**src/rtl/pixel_out_serializer_if.sv**
```systemverilog
// Pixel-in / byte-out bus of pixel_out_serializer; master is the serializer.
// parity_o exists only when OUT_PARITY_EN is defined.
interface pixel_out_serializer_if #(
    parameter int MAX_PIXEL_BITS = 24
);
    logic                      byte_mode_i;
    logic                      px_rdy_i;
    logic [MAX_PIXEL_BITS-1:0] in_pixel_i;
    logic [7:0]                byte_o;
    logic                      byte_valid_o;
    logic                      byte_ack_i;
    logic                      fifo_full_o;
    logic                      overflow_o;
`ifdef OUT_PARITY_EN
    logic                      parity_o;
`endif

    modport master (
        input  byte_mode_i,
        input  px_rdy_i,
        input  in_pixel_i,
        input  byte_ack_i,
        output byte_o,
        output byte_valid_o,
        output fifo_full_o,
`ifdef OUT_PARITY_EN
        output parity_o,
`endif
        output overflow_o
    );

    modport slave (
        output byte_mode_i,
        output px_rdy_i,
        output in_pixel_i,
        output byte_ack_i,
        input  byte_o,
        input  byte_valid_o,
        input  fifo_full_o,
`ifdef OUT_PARITY_EN
        input  parity_o,
`endif
        input  overflow_o
    );
endinterface

```
**src/rtl/pixel_out_serializer.sv**
```systemverilog
// Buffers px_rdy-qualified pixels in a small FIFO and emits them MSB-first as bytes
// over a valid/ack handshake. Optional feature macro: OUT_PARITY_EN (adds parity_o).
module pixel_out_serializer #(
    parameter int MAX_PIXEL_BITS = 24,
    parameter int FIFO_DEPTH     = 4
) (
    input  logic                  clk_i,
    input  logic                  nreset_i,
    pixel_out_serializer_if.master bus
);
    localparam int              PW       = $clog2(FIFO_DEPTH);
    localparam int              SW       = MAX_PIXEL_BITS - 8;
    localparam logic [PW:0]     DEPTH_C  = FIFO_DEPTH[PW:0];
    localparam logic [PW:0]     CNT_ONE  = 1;
    localparam logic [PW-1:0]   PTR_ONE  = 1;

    typedef enum logic {IDLE, SEND} state_t;

    state_t                    state_q;
    logic [MAX_PIXEL_BITS-1:0] mem [FIFO_DEPTH];
    logic [PW-1:0]             wr_ptr_q, rd_ptr_q;
    logic [PW:0]               count_q, count_d;
    logic [SW-1:0]             shift_q;
    logic [1:0]                bytes_left_q;
    logic [7:0]                byte_q;
    logic                      valid_q, full_q, ovf_q;
`ifdef OUT_PARITY_EN
    logic                      parity_q;
`endif

    logic                      push, pop;
    logic [MAX_PIXEL_BITS-1:0] pop_pixel;
    logic [7:0]                first_byte;

    // Fullness is judged on the pre-edge count, so a same-cycle pop never makes room.
    always_comb begin
        push       = bus.px_rdy_i && (count_q != DEPTH_C);
        pop        = 1'b0;
        pop_pixel  = mem[rd_ptr_q];
        first_byte = bus.byte_mode_i ? pop_pixel[7:0] : pop_pixel[MAX_PIXEL_BITS-1 -: 8];
        if (count_q != '0) begin
            if (state_q == IDLE) begin
                pop = 1'b1;
            end else if (bus.byte_ack_i && (bytes_left_q == 2'd1)) begin
                pop = 1'b1;
            end
        end
        count_d = count_q;
        if (push && !pop) begin
            count_d = count_q + CNT_ONE;
        end else if (!push && pop) begin
            count_d = count_q - CNT_ONE;
        end
    end

    always_ff @(posedge clk_i) begin
        if (push) begin
            mem[wr_ptr_q] <= bus.in_pixel_i;
        end
    end

    always_ff @(posedge clk_i or negedge nreset_i) begin
        if (!nreset_i) begin
            state_q      <= IDLE;
            wr_ptr_q     <= '0;
            rd_ptr_q     <= '0;
            count_q      <= '0;
            shift_q      <= '0;
            bytes_left_q <= '0;
            byte_q       <= '0;
            valid_q      <= 1'b0;
            full_q       <= 1'b0;
            ovf_q        <= 1'b0;
`ifdef OUT_PARITY_EN
            parity_q     <= 1'b0;
`endif
        end else begin
            count_q <= count_d;
            full_q  <= (count_d == DEPTH_C);
            if (push) begin
                wr_ptr_q <= wr_ptr_q + PTR_ONE;
            end
            if (bus.px_rdy_i && !push) begin
                ovf_q <= 1'b1;
            end
            if (pop) begin
                rd_ptr_q <= rd_ptr_q + PTR_ONE;
            end

            // A pop in SEND only happens on the last byte's ack: back-to-back, no bubble.
            if (pop) begin
                shift_q      <= pop_pixel[SW-1:0];
                byte_q       <= first_byte;
                bytes_left_q <= bus.byte_mode_i ? 2'd1 : 2'd3;
                valid_q      <= 1'b1;
                state_q      <= SEND;
`ifdef OUT_PARITY_EN
                parity_q     <= ^first_byte;
`endif
            end else if ((state_q == SEND) && bus.byte_ack_i) begin
                if (bytes_left_q != 2'd1) begin
                    byte_q       <= shift_q[SW-1 -: 8];
                    shift_q      <= {shift_q[SW-9:0], 8'h00};
                    bytes_left_q <= bytes_left_q - 2'd1;
`ifdef OUT_PARITY_EN
                    parity_q     <= ^shift_q[SW-1 -: 8];
`endif
                end else begin
                    valid_q <= 1'b0;
                    state_q <= IDLE;
                end
            end
        end
    end

    assign bus.byte_o       = byte_q;
    assign bus.byte_valid_o = valid_q;
    assign bus.fifo_full_o  = full_q;
    assign bus.overflow_o   = ovf_q;
`ifdef OUT_PARITY_EN
    assign bus.parity_o     = parity_q;
`endif
endmodule

```
**src/flat_wrapper.sv**
```systemverilog
// flat-port wrapper written by rule: the top's interface ports become plain ports
module pixel_out_serializer_flat 
#(
    parameter int MAX_PIXEL_BITS = 24,
    parameter int FIFO_DEPTH     = 4
)
  (clk_i, nreset_i, bus_byte_mode_i, bus_px_rdy_i, bus_in_pixel_i, bus_byte_ack_i, bus_byte_o, bus_byte_valid_o, bus_fifo_full_o, bus_overflow_o);
  pixel_out_serializer_if #(.MAX_PIXEL_BITS(MAX_PIXEL_BITS)) bus_i ();
  input  logic clk_i;
  input  logic nreset_i;
  input wire logic [$bits(bus_i.byte_mode_i)-1:0] bus_byte_mode_i;
  input wire logic [$bits(bus_i.px_rdy_i)-1:0] bus_px_rdy_i;
  input wire logic [$bits(bus_i.in_pixel_i)-1:0] bus_in_pixel_i;
  input wire logic [$bits(bus_i.byte_ack_i)-1:0] bus_byte_ack_i;
  output wire logic [$bits(bus_i.byte_o)-1:0] bus_byte_o;
  output wire logic [$bits(bus_i.byte_valid_o)-1:0] bus_byte_valid_o;
  output wire logic [$bits(bus_i.fifo_full_o)-1:0] bus_fifo_full_o;
  output wire logic [$bits(bus_i.overflow_o)-1:0] bus_overflow_o;
  assign bus_i.byte_mode_i = bus_byte_mode_i;
  assign bus_i.px_rdy_i = bus_px_rdy_i;
  assign bus_i.in_pixel_i = bus_in_pixel_i;
  assign bus_i.byte_ack_i = bus_byte_ack_i;
  assign bus_byte_o = bus_i.byte_o;
  assign bus_byte_valid_o = bus_i.byte_valid_o;
  assign bus_fifo_full_o = bus_i.fifo_full_o;
  assign bus_overflow_o = bus_i.overflow_o;
  pixel_out_serializer #(.MAX_PIXEL_BITS(MAX_PIXEL_BITS), .FIFO_DEPTH(FIFO_DEPTH)) u_core (.clk_i(clk_i), .nreset_i(nreset_i), .bus(bus_i));
endmodule
```
**config.mk**
```make
export PLATFORM = ihp-sg13g2
export DESIGN_NAME = pixel_out_serializer_flat
export DESIGN_NICKNAME = d
export VERILOG_FILES = /design/src/rtl/pixel_out_serializer_if.sv /design/src/rtl/pixel_out_serializer.sv /design/src/flat_wrapper.sv
export SDC_FILE = /design/constraint.sdc
export NUM_CORES = 1
export LEC_CHECK = 0
export BUFFER_PORTS_ARGS = -buffer_cell sg13g2_buf_2
export CORE_ASPECT_RATIO = 2
export CORE_MARGIN = 20
export CORE_UTILIZATION = 60
export CTS_CLUSTER_DIAMETER = 50
export DETAILED_ROUTE_END_ITERATION = 10
export PLACE_DENSITY = 0.93
export SYNTH_ARGS = -nofsm -noshare
export SYNTH_HDL_FRONTEND = slang
export SYNTH_SLANG_ARGS = --single-unit
```
**constraint.sdc**
```tcl
create_clock -name clk_i -period 1.4 [get_ports clk_i]
set_input_delay 0.14 -clock clk_i [delete_from_list [all_inputs] [get_ports clk_i]]
set_output_delay 0.14 -clock clk_i [all_outputs]
set_load 0.02 [all_outputs]
```
Yosys cells after proc, flatten, opt, wreduce, memory -nomap -nowiden:

Memories as Yosys holds them, arrays and structs flattened.
Cells that the tools add are included.
Widths: inputs -> output; s select.

* flip-flop bits (word level): 36
* memory bits (writable): 96
* bits of input ports: 29
* memories: 1

* $add $sub $neg: 5
* eq/ne operators: 5
* muxes and demuxes: 21
* reductions and logical operators: 13

Memories
* u_core.mem: depth 4, width 24, read ports 1, clocked after Yosys merged registers in 0, wr ports 1, line pixel_out_serializer.sv:20 `logic [MAX_PIXEL_BITS-1:0] mem [FIFO_DEPTH];`

Operators with widths (count)
* $mux 16: 3
* $mux 8: 4
* $mux 1: 8
* $mux 2: 4
* $logic_and 1x1->1: 6
* $mux 3: 2
* $add 2x1->2 const B: 2
* $ne 2x1->1 const B: 2
* $reduce_and 2->1: 2
* $reduce_bool 2->1: 2
* $add 3x1->3 const B: 1
* $eq 3x3->1 const B: 1
* $ne 3x3->1 const B: 1
* $reduce_bool 3->1: 1
* $sub 3x1->3 const B: 1
* $eq 2x1->1 const B: 1
* $logic_not 1->1: 2
* $sub 2x1->2 const B: 1

Longest topological paths before layout:

Gate-level depths: netlist of run 1.

* word-level depth: 9
* mapped depth: 7
* gate-level depth less buffers: 4

Least setup slack after synthesis of run 1:

OpenSTA, ideal clock, no wires.

* path kind: reg2reg
* start: register u_core.count_q[1]
* end: memory u_core.mem[3][3]
* arrival time: 985 ps
* data required time: 1278 ps
* slack: 293 ps
* cell stages (with the launch flop): 8
* path buffers: 3
* clock period less this slack: 1107 ps
* path through: dfrbpq_1 > buf_16 > nand2b_2 > o21ai_1 > or2_1 > buf_8 > buf_16 > mux2_1

* cells in the longest elaborated chain, start to end: 4

RTL lines
* from (decl): line pixel_out_serializer.sv:22 `logic [PW:0] count_q, count_d;`
* from (signal assigned): line pixel_out_serializer.sv:78 `count_q <= count_d;`
* $ne 3x3->1: line pixel_out_serializer.sv:37 `push = bus.px_rdy_i && (count_q != DEPTH_C);`
* $logic_and 1x1->1: line pixel_out_serializer.sv:37
* $mux 1: line pixel_out_serializer.sv:57 `if (push) begin`
* $mux 1 (not written as such): line pixel_out_serializer.sv:58 `mem[wr_ptr_q] <= bus.in_pixel_i;`
* to (decl): line pixel_out_serializer.sv:20

No other way between the ends.

Worst setup path in the final report of run 1:

* start: register u_core.count_q[1]
* end: memory u_core.mem[0][1]

The elaborated chain is that of the path after synthesis.

==> results of run 1 <==
[synth_stat cells, drive strengths merged]
| master | number |
|---|---|
| mux2 | 127 |
| nand4 | 2 |
| o21ai | 20 |
| and2 | 3 |
| dfrbpq | 132 |
| nand3 | 2 |
| xnor2 | 4 |
| inv | 11 |
| tiehi | 1 |
| nand2 | 22 |
| nand3b | 3 |
| nor4 | 1 |
| xor2 | 1 |
| a221oi | 2 |
| nor3 | 4 |
| a21oi | 3 |
| and3 | 3 |
| nand2b | 5 |
| mux4 | 32 |
| or2 | 3 |
| a22oi | 5 |
| nor2 | 3 |
| buf | 32 |
[repair_timing]
item,CTS,global route
setup endpoints to repair,0,60
resized for setup,0,7
hold buffers,24,1
endpoints found under the hold margin,77,1
[through the flow]
stage	area [sq um]	hold WS [ps]
after floorplan	12110	237.0
after CTS	14400	0.5493
final	14440	48.06
after global placement	12490	269.2
after global routing	14440	27.07
after detailed placement	12490	291.0
[state kept, by name, summed over array words and instances (netlist names)]
name	flops
u_core.bus.byte_o	8
u_core.count_q	3
u_core.rd_ptr_q	2
u_core.shift_q	16
u_core.bus.fifo_full_o	1
u_core.wr_ptr_q	2
u_core.bus.byte_valid_o	1
u_core.bytes_left_q	2
u_core.mem	96
u_core.bus.overflow_o	1
[cells by family (layout without fill, tap and decap cells)]
kind of cell | count (synthesis) | count (layout)
compound gates | 30 | 30
xor+xnor | 5 | 5
buf+inv | 43 | 175
flops | 132 | 132
mux | 159 | 159
other cells | 1 | 96
simple gates | 51 | 51
[power by group]
group,internal [uW],total (uW),switching (uW)
clock,3390,4790,1400
combinational,2970,4840,1860
sequential,7650,8540,887
[area by class of cell]
class                      instances  area [sq um]  area share, %
clock buffer                      49          1504          10.41
clock inverter                     4         21.77         0.1507
inverter                          11         59.88         0.4145
multi-input combinational        245          4358          30.17
sequential                       132          6467          44.77
tie                               96         696.7          4.824
timing repair buffer             111          1337          9.258
[critical path, cell delays in order, from the launching register on]
cell and delay, ps:
dfrbpq_1 200, nand2b_2 120, o21ai_1 140, nor3_1 150
buf_2 190, buf_2 170, mux2_1 200
[metal layers]
metal	vias to the layer above	part of all wire (%)	wire length (microns)
Metal1	2043	-	-
Metal2	2081	57	12740
Metal3	169	37	8288
Metal4	0	5.3	1173
Metal5	-	0	0
[how the worst max path moves through the flow]
stage / to / slack, ps / cells after the start
after global routing: u_core.mem[2][13]$_DFFE_PP_ / 2 / 6
after floorplan: u_core.mem[3][3]$_DFFE_PP_ / 290 / 7
after detailed placement: u_core.shift_q[0]$_DFFE_PN0P_ / 90 / 6
after global placement: u_core.mem[3][10]$_DFFE_PP_ / 160 / 5
after CTS: u_core.mem[0][1]$_DFFE_PP_ / 10 / 6
final: u_core.mem[0][1]$_DFFE_PP_ / 110 / 6
[layout by cell type (no fill, tap or decap), types with 5 or more instances in the layout]
master and count:
dfrbpq_1 132, mux2_1 123, tiehi 96, buf_2 50
buf_8 43, mux4_1 32, dlygate4sd3_1 25, nand2_1 22
o21ai_1 20, buf_1 19, buf_16 16, inv_1 15
buf_4 7, a22oi_1 5
==> metrics.txt, run 1 <==
layer with the highest usage=Metal2; routed vias=4,293; fin util=78.82%; status=complete, but fails checks; largest net degree at the start of global routing=17; initial core utilization=between 60 and 70%; n_diodes=0; PnR worst setup slack=113.1 ps; post-synthesis instance total=roughly 420; max-slew violations=0; DRT iter0 DRCs=a little under 300; Metal4 Track Usage GR=less than 1%; Metal3 Usage GRT=between 10% and 20%; CTS Sinks=between 100 and 150; pre-CTS setup slack=around 90 ps; Final Hold Viols=0; R2R setup slack=110 ps; GPL Wtd Cong=between 0.5 and 0.6; CP Max Fanout=7; Rows=50; worst r2r src=u_core.count_q[1]$_DFF_PN0_; GRT Metal2 Usage=~29%; max-fanout violation count=1; Hold Path Cell Cnt=3; tap cell count=0; FF+latch count, synth=132; HPWL Detailed=14.58 mm; postcts setup bufs=0; placed cell count=570; final WL=approximately 22 mm; largest family of logic cells by synthesized area=multiplexers; core footprint=roughly 0.018 sq mm; Final Setup Violations=0; maximum clock rate=approximately 780 MHz; simple-gate share of the synthesized area=around 4.0%; CTS tree=done; H-tree depth=5; clock slew at reported path FFs=around 20 ps; drt wl/cell=approximately 34 microns; complex-gate fraction of the synthesized area=under 10%; post-synthesis sequential area ratio=56.64%; Synth-to-Final Area Change=26.51%; Horiz. Die Dim=~140 microns; vias per inst=about 6.6; Yosys top cell by area=dfrbpq_1; hold path startpoint=bus_px_rdy_i; nets=675; grt total ovfl=0; minimum clock period=1287 ps; Residual DRC=0; Filler cells=between 500 and 600; Synth Warn #=1; RSZ-0062 raised after global routing=false; Reg-to-Reg End=u_core.mem[0][1]$_DFFE_PP_; final cycle utilization of the critical path=91.92%; CP Capture Type=flop; Max transition margin=between 80 and 90%; pin slew with the least headroom to its limit=around 300 ps; Port Buffers=39; clock buffer depth=3; share of cells above drive strength 1=around a fifth; I/O pin cnt=40; vias in the first global route=4,467; leakage power=~0.39 uW; Req. time, crit path=1650 ps; PwrDens=1257 mW/mm^2; CP Launch Point=u_core.count_q[1]$_DFF_PN0_; Syn Area/Cell=27.12 sq um; ranking of synthesized cells by area=dfrbpq_1 57%, mux2_1 20%, mux4_1 11%, o21ai_1 1.6%, buf_8 1.4%; Num CTS Buffers=49; total power=roughly 18,000 uW; setup TNS=0 ps; Finished Layout Cells=between 600 and 700; failing checks=max-fanout violations; Die Y=235.1 microns; hold worst-path end=u_core.bus.overflow_o$_DFFE_PN0P_; Tot GR Track Use=under 10%; Startpoint Class=flop; post-synthesis xor/xnor area fraction=less than 1%; multiplexer share of the synthesized area=a little under a third; Max Cap Viol=0; Layout Skew=8.371 ps; worst reg2reg path depth=6; Clock Latency Late Sink=370 ps; crit path kind=flop to flop; synthesized area=approximately 0.011 sq mm; antenna violations before repair=0; DIE AREA=around 0.032 sq mm; root buffer cell=buf_8; DRT Pass-1 Iters=4; post-synth cell types=31; first-pass GRT wire length=34.11 mm; top cell type's share of synthesized area=a little under three fifths; Max IR drop VDD=about 15 mV; Min-Delay Path Class=input port to flop; Post-DRT Antenna Nets=0; worst path arrival time=1530 ps
Note: power is estimated with default switching activity, not from simulation.
==> run 2: changes to the inputs <==
CELL_PAD_IN_SITES_DETAIL_PLACEMENT = 0   (was unset)
CELL_PAD_IN_SITES_GLOBAL_PLACEMENT = 1   (was unset)
CORE_UTILIZATION = 52   (was 60)
GPL_TIMING_DRIVEN = 0   (was unset)
TNS_END_PERCENT = 10   (was unset)
==> run 2 against run 1 <==
The flow still finishes with violations (max-fanout violations). Critical path depth increased by 4. Fmax decreased by 5.0%. Via count decreased by 3.1%. Non-clock buffer count increased by 23. Utilization decreased by 8.3 points. Largest cell class unchanged. Highest routed layer unchanged.
==> metrics.txt, run 2 (synthesized netlist as in run 1, its figures left out) <==
H-tree depth=5; Min-Delay Path Class=input port to flop; max-fanout violation count=1; max reg flops=96; Residual DRC=0; clock buffer depth=3; Synth-to-Final Area Change=31.29%; share of cells above drive strength 1=about 22%; PnR worst setup slack=approximately 46 ps; nets=approximately 700; clock slew at reported path FFs=approximately 20 ps; Rows=54; Hold WS=between 30 and 40 ps; Max transition margin=between 80% and 90%; P_int=around 14,000 uW; routed vias=about 4,200; largest net degree at the start of global routing=17; Port Buffers=37; root buffer cell=buf_8; Req. time, crit path=roughly 1700 ps; pre-CTS setup slack=-436.9 ps; Tot GR Track Use=under 10%; Horiz. Die Dim=144.8 microns; DRT Pass-1 Iters=4; minimum clock period=about 1400 ps; Metal3 wire len=7.590 mm; antenna violations before repair=0; most common cell after layout, fill and taps aside=dfrbpq_1; Clock Latency Late Sink=370 ps; DRT iter0 DRCs=230; Max Cap Viol=0; Sw Ratio=between 20 and 25%; initial core utilization=53.70%; I/O pin cnt=40; Comb pwr share=about 29%; vias per inst=6.203; Layout Skew=roughly 15 ps; crit path kind=flop to flop; Reg power frac=a little under half; Final Hold Viols=0; GPL Wtd Cong=roughly 0.50; CP Capture Type=flop; fin util=between 70% and 80%; drt wl/cell=between 30 and 40 microns; PwrDens=approximately 1200 mW/mm^2; CTS Sinks=132; sw power=a little over 4000 uW; first-pass GRT wire length=roughly 33 mm; Num CTS Buffers=between 40 and 50; power share of the clock group=between 20 and 30%; routed wl Metal4=~1.1 mm; maximum clock rate=738.4 MHz; DRT Metal2 WL=between 10 and 15 mm; final WL=22.27 mm; max-slew violations=0; vias in the first global route=roughly 4,400; Final Setup Violations=0; Filler cells=around 860; HPWL Detailed=16.55 mm; final cycle utilization of the critical path=between 90% and 100%; tap cell count=0; DIE AREA=approximately 0.036 sq mm; CP Max Fanout=8; status=complete, but fails checks; CTS tree=done; worst path arrival time=about 1600 ps; pin slew with the least headroom to its limit=between 200 and 300 ps; commonest non-fill, non-tap cells in the layout=131 x dfrbpq_1, 123 x mux2_1, 96 x tiehi; leakage power=roughly 0.54 uW; Post-DRT Antenna Nets=0; Die Y=249.6 microns; grt total ovfl=0; most flop-heavy register=u_core.mem; Max IR drop VDD=approximately 10 mV; n_diodes=0; core footprint=about 0.021 sq mm; Startpoint Class=flop; failing checks=max-fanout violations
[run 2: changes by cell type in the layout (fill, tap and decap cells not counted), moves of 2 or more]
cell	previous run	this run
nor3_2	0	2
buf_2	50	52
buf_8	43	50
buf_1	19	25
buf_4	7	10
buf_16	16	22
nor3_1	4	2
[run 2: through the flow]
| step | cells | power [uW] | setup TNS, ps | cell area [sq um] |
|---|---|---|---|---|
| floorplan | 516 | 11960 | 0 | 12110 |
| detailed placement | 582 | 13350 | -25420 | 12650 |
| global route | 671 | 19210 | -18.27 | 14990 |
| finish | 671 | 18520 | 0 | 14990 |
| global placement | 553 | 12950 | 0 | 12440 |
| CTS | 667 | 18400 | 0 | 14850 |
[run 2: routing by layer]
layer	GRT usage [%]	vias up	share of wire [%]
Metal5	0	-	0
Metal4	1.009	0	4.7
Metal3	10.41	117	34
Metal2	24.82	1945	61
Metal1	-	2100	-
[run 2: worst max-delay path, stage by stage, from the launching register on]
cell      delay (ps)
dfrbpq_2         200
buf_16            70
buf_4            100
nand2b_2         100
o21ai_1           60
buf_2            110
nor3_2           140
buf_8            120
buf_8             90
buf_16            80
mux2_1           160
[run 2: final timing paths]
kind                       depth (start not counted)                           endpoint  slack [ps]                               from
setup / recovery                                  10        u_core.mem[2][10]$_DFFE_PP_          50        u_core.count_q[1]$_DFF_PN0_
hold / removal                                     3  u_core.bus.overflow_o$_DFFE_PN0P_          30                       bus_px_rdy_i
setup reg to reg                                  10        u_core.mem[2][10]$_DFFE_PP_          50        u_core.count_q[1]$_DFF_PN0_
hold reg to reg                                    2  u_core.bus.overflow_o$_DFFE_PN0P_         290  u_core.bus.overflow_o$_DFFE_PN0P_
max in group asynchronous                          4     u_core.shift_q[11]$_DFFE_PN0P_         730                           nreset_i
min in group asynchronous                          2   u_core.bus.byte_o[4]$_DFFE_PN0P_         120                           nreset_i
[run 2: power by group through the flow]
stage	registers (uW)	clock network (uW)	logic (uW)
2_1_floorplan	8200	0	3770
3_3_place_gp	8330	0	4610
3_5_place_dp	8440	0	4910
4_1_cts	8410	4780	5210
5_1_grt	8560	4980	5660
6_report	8410	4770	5330
[run 2: cell type report]
type	count	area, sq um	share of cell area (%)
Sequential cell	132	6468	43.15
Multi-Input combinational cell	245	4376	29.19
Clock buffer	49	1504	10.03
Timing Repair Buffer	102	1297	8.654
Tie cell	96	696.7	4.648
Buffer	32	566.1	3.776
Inverter	11	59.88	0.3994
Clock inverter	4	21.77	0.1452
[run 2: repair_timing]
item / in CTS / in global routing
hold buffers: 24 / 0
pin swaps: 3 / 5
hold endpoints to repair: 89 / 0
setup buffers: 8 / 4
resized for setup: 45 / 10
setup endpoints to repair: 88 / 86
==> run 3: changes to the inputs <==
BUFFER_PORTS_ARGS = unset   (was -buffer_cell sg13g2_buf_2)
CORE_ASPECT_RATIO = 1.2   (was 2)
CORE_UTILIZATION = 54   (was 52)
DONT_BUFFER_PORTS = 1   (was unset)
==> run 3 against run 2 <==
The flow still finishes with violations (max-fanout violations). Utilization rose by 0.95 points. Die area fell by 4.7%. Via count decreased by 3.3%. Register-to-register slack better by 20 ps. Critical path type unchanged. Largest power group unchanged. Largest cell class unchanged. Sequential power grew 0.8%. Final area shrank 2.1%. Fmax grew 1.8%.
==> metrics.txt, run 3 (synthesized netlist as in run 1, its figures left out) <==
most common cell after layout, fill and taps aside=dfrbpq_1; crit path kind=flop to flop; Register Area=0.006470 sq mm; most flop-heavy register=u_core.mem; hold path startpoint=bus_byte_ack_i; Max IR drop VDD=between 15 and 20 mV; vias in the first global route=between 4,000 and 5,000; Metal3 wire len=8.806 mm; Final Setup Violations=0; Post-DRT Antenna Nets=0; routed wl Metal4=just under 600 microns; share of cells above drive strength 1=between 10% and 20%; nets=around 670; CP max stage cell=mux4_1; DRT iter0 DRCs=around 170; Hold Path Cell Cnt=4; Port Buffers=0; DRT Metal2 WL=around 12 mm; Filler cells=785; Final Hold Viols=0; Die Y=199.3 microns; Hold WS=61.41 ps; drt wl/cell=33.37 microns; DIE AREA=roughly 0.034 sq mm; Rows=between 40 and 50; Residual DRC=0; clock slew at reported path FFs=about 20 ps; CP Capture Type=flop; Synth-to-Final Area Change=28.49%; initial core utilization=between 50 and 60%; Horiz. Die Dim=between 150 and 200 microns; max reg flops=96; pin slew with the least headroom to its limit=~320 ps; final cycle utilization of the critical path=95.00%; Finished Layout Cells=approximately 640; final WL=approximately 21 mm; R2R setup slack=70 ps; antenna violations before repair=0; multi-input logic area=0.004365 sq mm; Tot GR Track Use=8.525%; CTS tree=done; largest net degree at the start of global routing=37; CP Launch Point=u_core.rd_ptr_q[1]$_DFFE_PN0P_; Crit path largest cell delay=around 200 ps; Clock Latency Late Sink=~370 ps; DRT Pass-1 Iters=4; crit-path most repeated cell=buf_4; PwrDens=1250 mW/mm^2; worst r2r src=u_core.rd_ptr_q[1]$_DFFE_PN0P_; Req. time, crit path=between 1500 and 2000 ps; routed vias=4,025; worst reg2reg path depth=7; worst path arrival time=1570 ps; commonest non-fill, non-tap cells in the layout=130 x dfrbpq_1, 123 x mux2_1, 96 x tiehi; vias per inst=approximately 6.3; Startpoint Class=flop; Layout Skew=between 10 and 15 ps; Max transition margin=between 80% and 90%; n_diodes=0; CTS Sinks=between 100 and 150; maximum clock rate=751.9 MHz; Max Cap Viol=0; H-tree depth=5; I/O pin cnt=40; hold worst-path end=u_core.bytes_left_q[1]$_DFFE_PN0P_; leakage power=~0.52 uW; Reg-to-Reg End=u_core.shift_q[10]$_DFFE_PN0P_; GPL Wtd Cong=between 0.4 and 0.5; minimum clock period=1330 ps; max-slew violations=0; clock buffer depth=3; CP Max Fanout=8; root buffer cell=buf_8; max-fanout violation count=1; HPWL Detailed=around 15 mm; core footprint=0.02053 sq mm; grt total ovfl=0; placed cell count=~540; failing checks=max-fanout violations; Min-Delay Path Class=input port to flop; tap cell count=0; status=complete, but fails checks; first-pass GRT wire length=between 30 and 40 mm; Num CTS Buffers=49; worst-path cell chain=buf_4, buf_4, buf_4, buf_2, buf_4, mux4_1, mux2_1; RSZ-0062 raised after global routing=true
-- run 3: cell count changes in the layout (fill, tap and decap cells not counted), sizes merged --
cell / before / now
buf: 159 / 130
dlygate4sd3: 24 / 26
-- run 3: metal layers --
metal	vias to the layer above	part of all wire, %	GRT usage, %
Metal1	2043	-	-
Metal2	1900	56	22.05
Metal3	78	41	12.81
Metal4	4	2.7	0.1964
Metal5	-	0.13	0
-- run 3: area by class of cell --
| class | count | area share (%) |
|---|---|---|
| Multi-Input combinational cell | 245 | 29.76 |
| Timing Repair Buffer | 75 | 6.777 |
| Tie cell | 96 | 4.749 |
| Clock buffer | 49 | 10.25 |
| Inverter | 11 | 0.4081 |
| Clock inverter | 4 | 0.1484 |
| Buffer | 32 | 3.809 |
| Sequential cell | 132 | 44.10 |
-- run 3: critical path, delay by kind of cell, from the launching register on --
family                 cells  cell delay [ps]
flip-flops                 1              170
buffers and inverters      5              700
multiplexers               2              330
-- run 3: metrics by stage --
stage	cell area (sq um)	power (uW)	worst slack [ps]	setup TNS, ps	util [%]
after CTS	14400	18180	-102.8	-2800	70.15
after global routing	14670	19020	-18.18	-64.98	71.46
after global placement	12110	12810	139.4	0	58.97
final	14670	18340	69.98	0	71.46
after detailed placement	12270	13110	-346.0	-25000	59.78
after floorplan	12110	11960	293.0	0	-
-- run 3: worst max path at each step --
| stage | endpoint | slack [ps] | depth (start not counted) |
|---|---|---|---|
| 4_1_cts | u_core.mem[0][18]$_DFFE_PP_ | -100 | 9 |
| 6_report | u_core.shift_q[10]$_DFFE_PN0P_ | 70 | 7 |
| 2_1_floorplan | u_core.mem[3][3]$_DFFE_PP_ | 290 | 7 |
| 5_1_grt | u_core.wr_ptr_q[0]$_DFFE_PN0P_ | -20 | 11 |
| 3_3_place_gp | u_core.shift_q[14]$_DFFE_PN0P_ | 140 | 6 |
| 3_5_place_dp | u_core.mem[1][14]$_DFFE_PP_ | -350 | 8 |
-- run 3: power by group --
group	internal, uW	switching, uW
clock network	3390	1370
registers	7650	822
logic	3220	1890
total	14300	4070
-- run 3: timing repair --
item / CTS / global route
setup endpoints to repair: 94 / 93
hold buffers: 25 / 1
gates resized for setup: 35 / 19
setup buffers: 8 / 14
pin swaps: 2 / 3
gates cloned: 0 / 0
endpoints found under the hold margin: 133 / 4
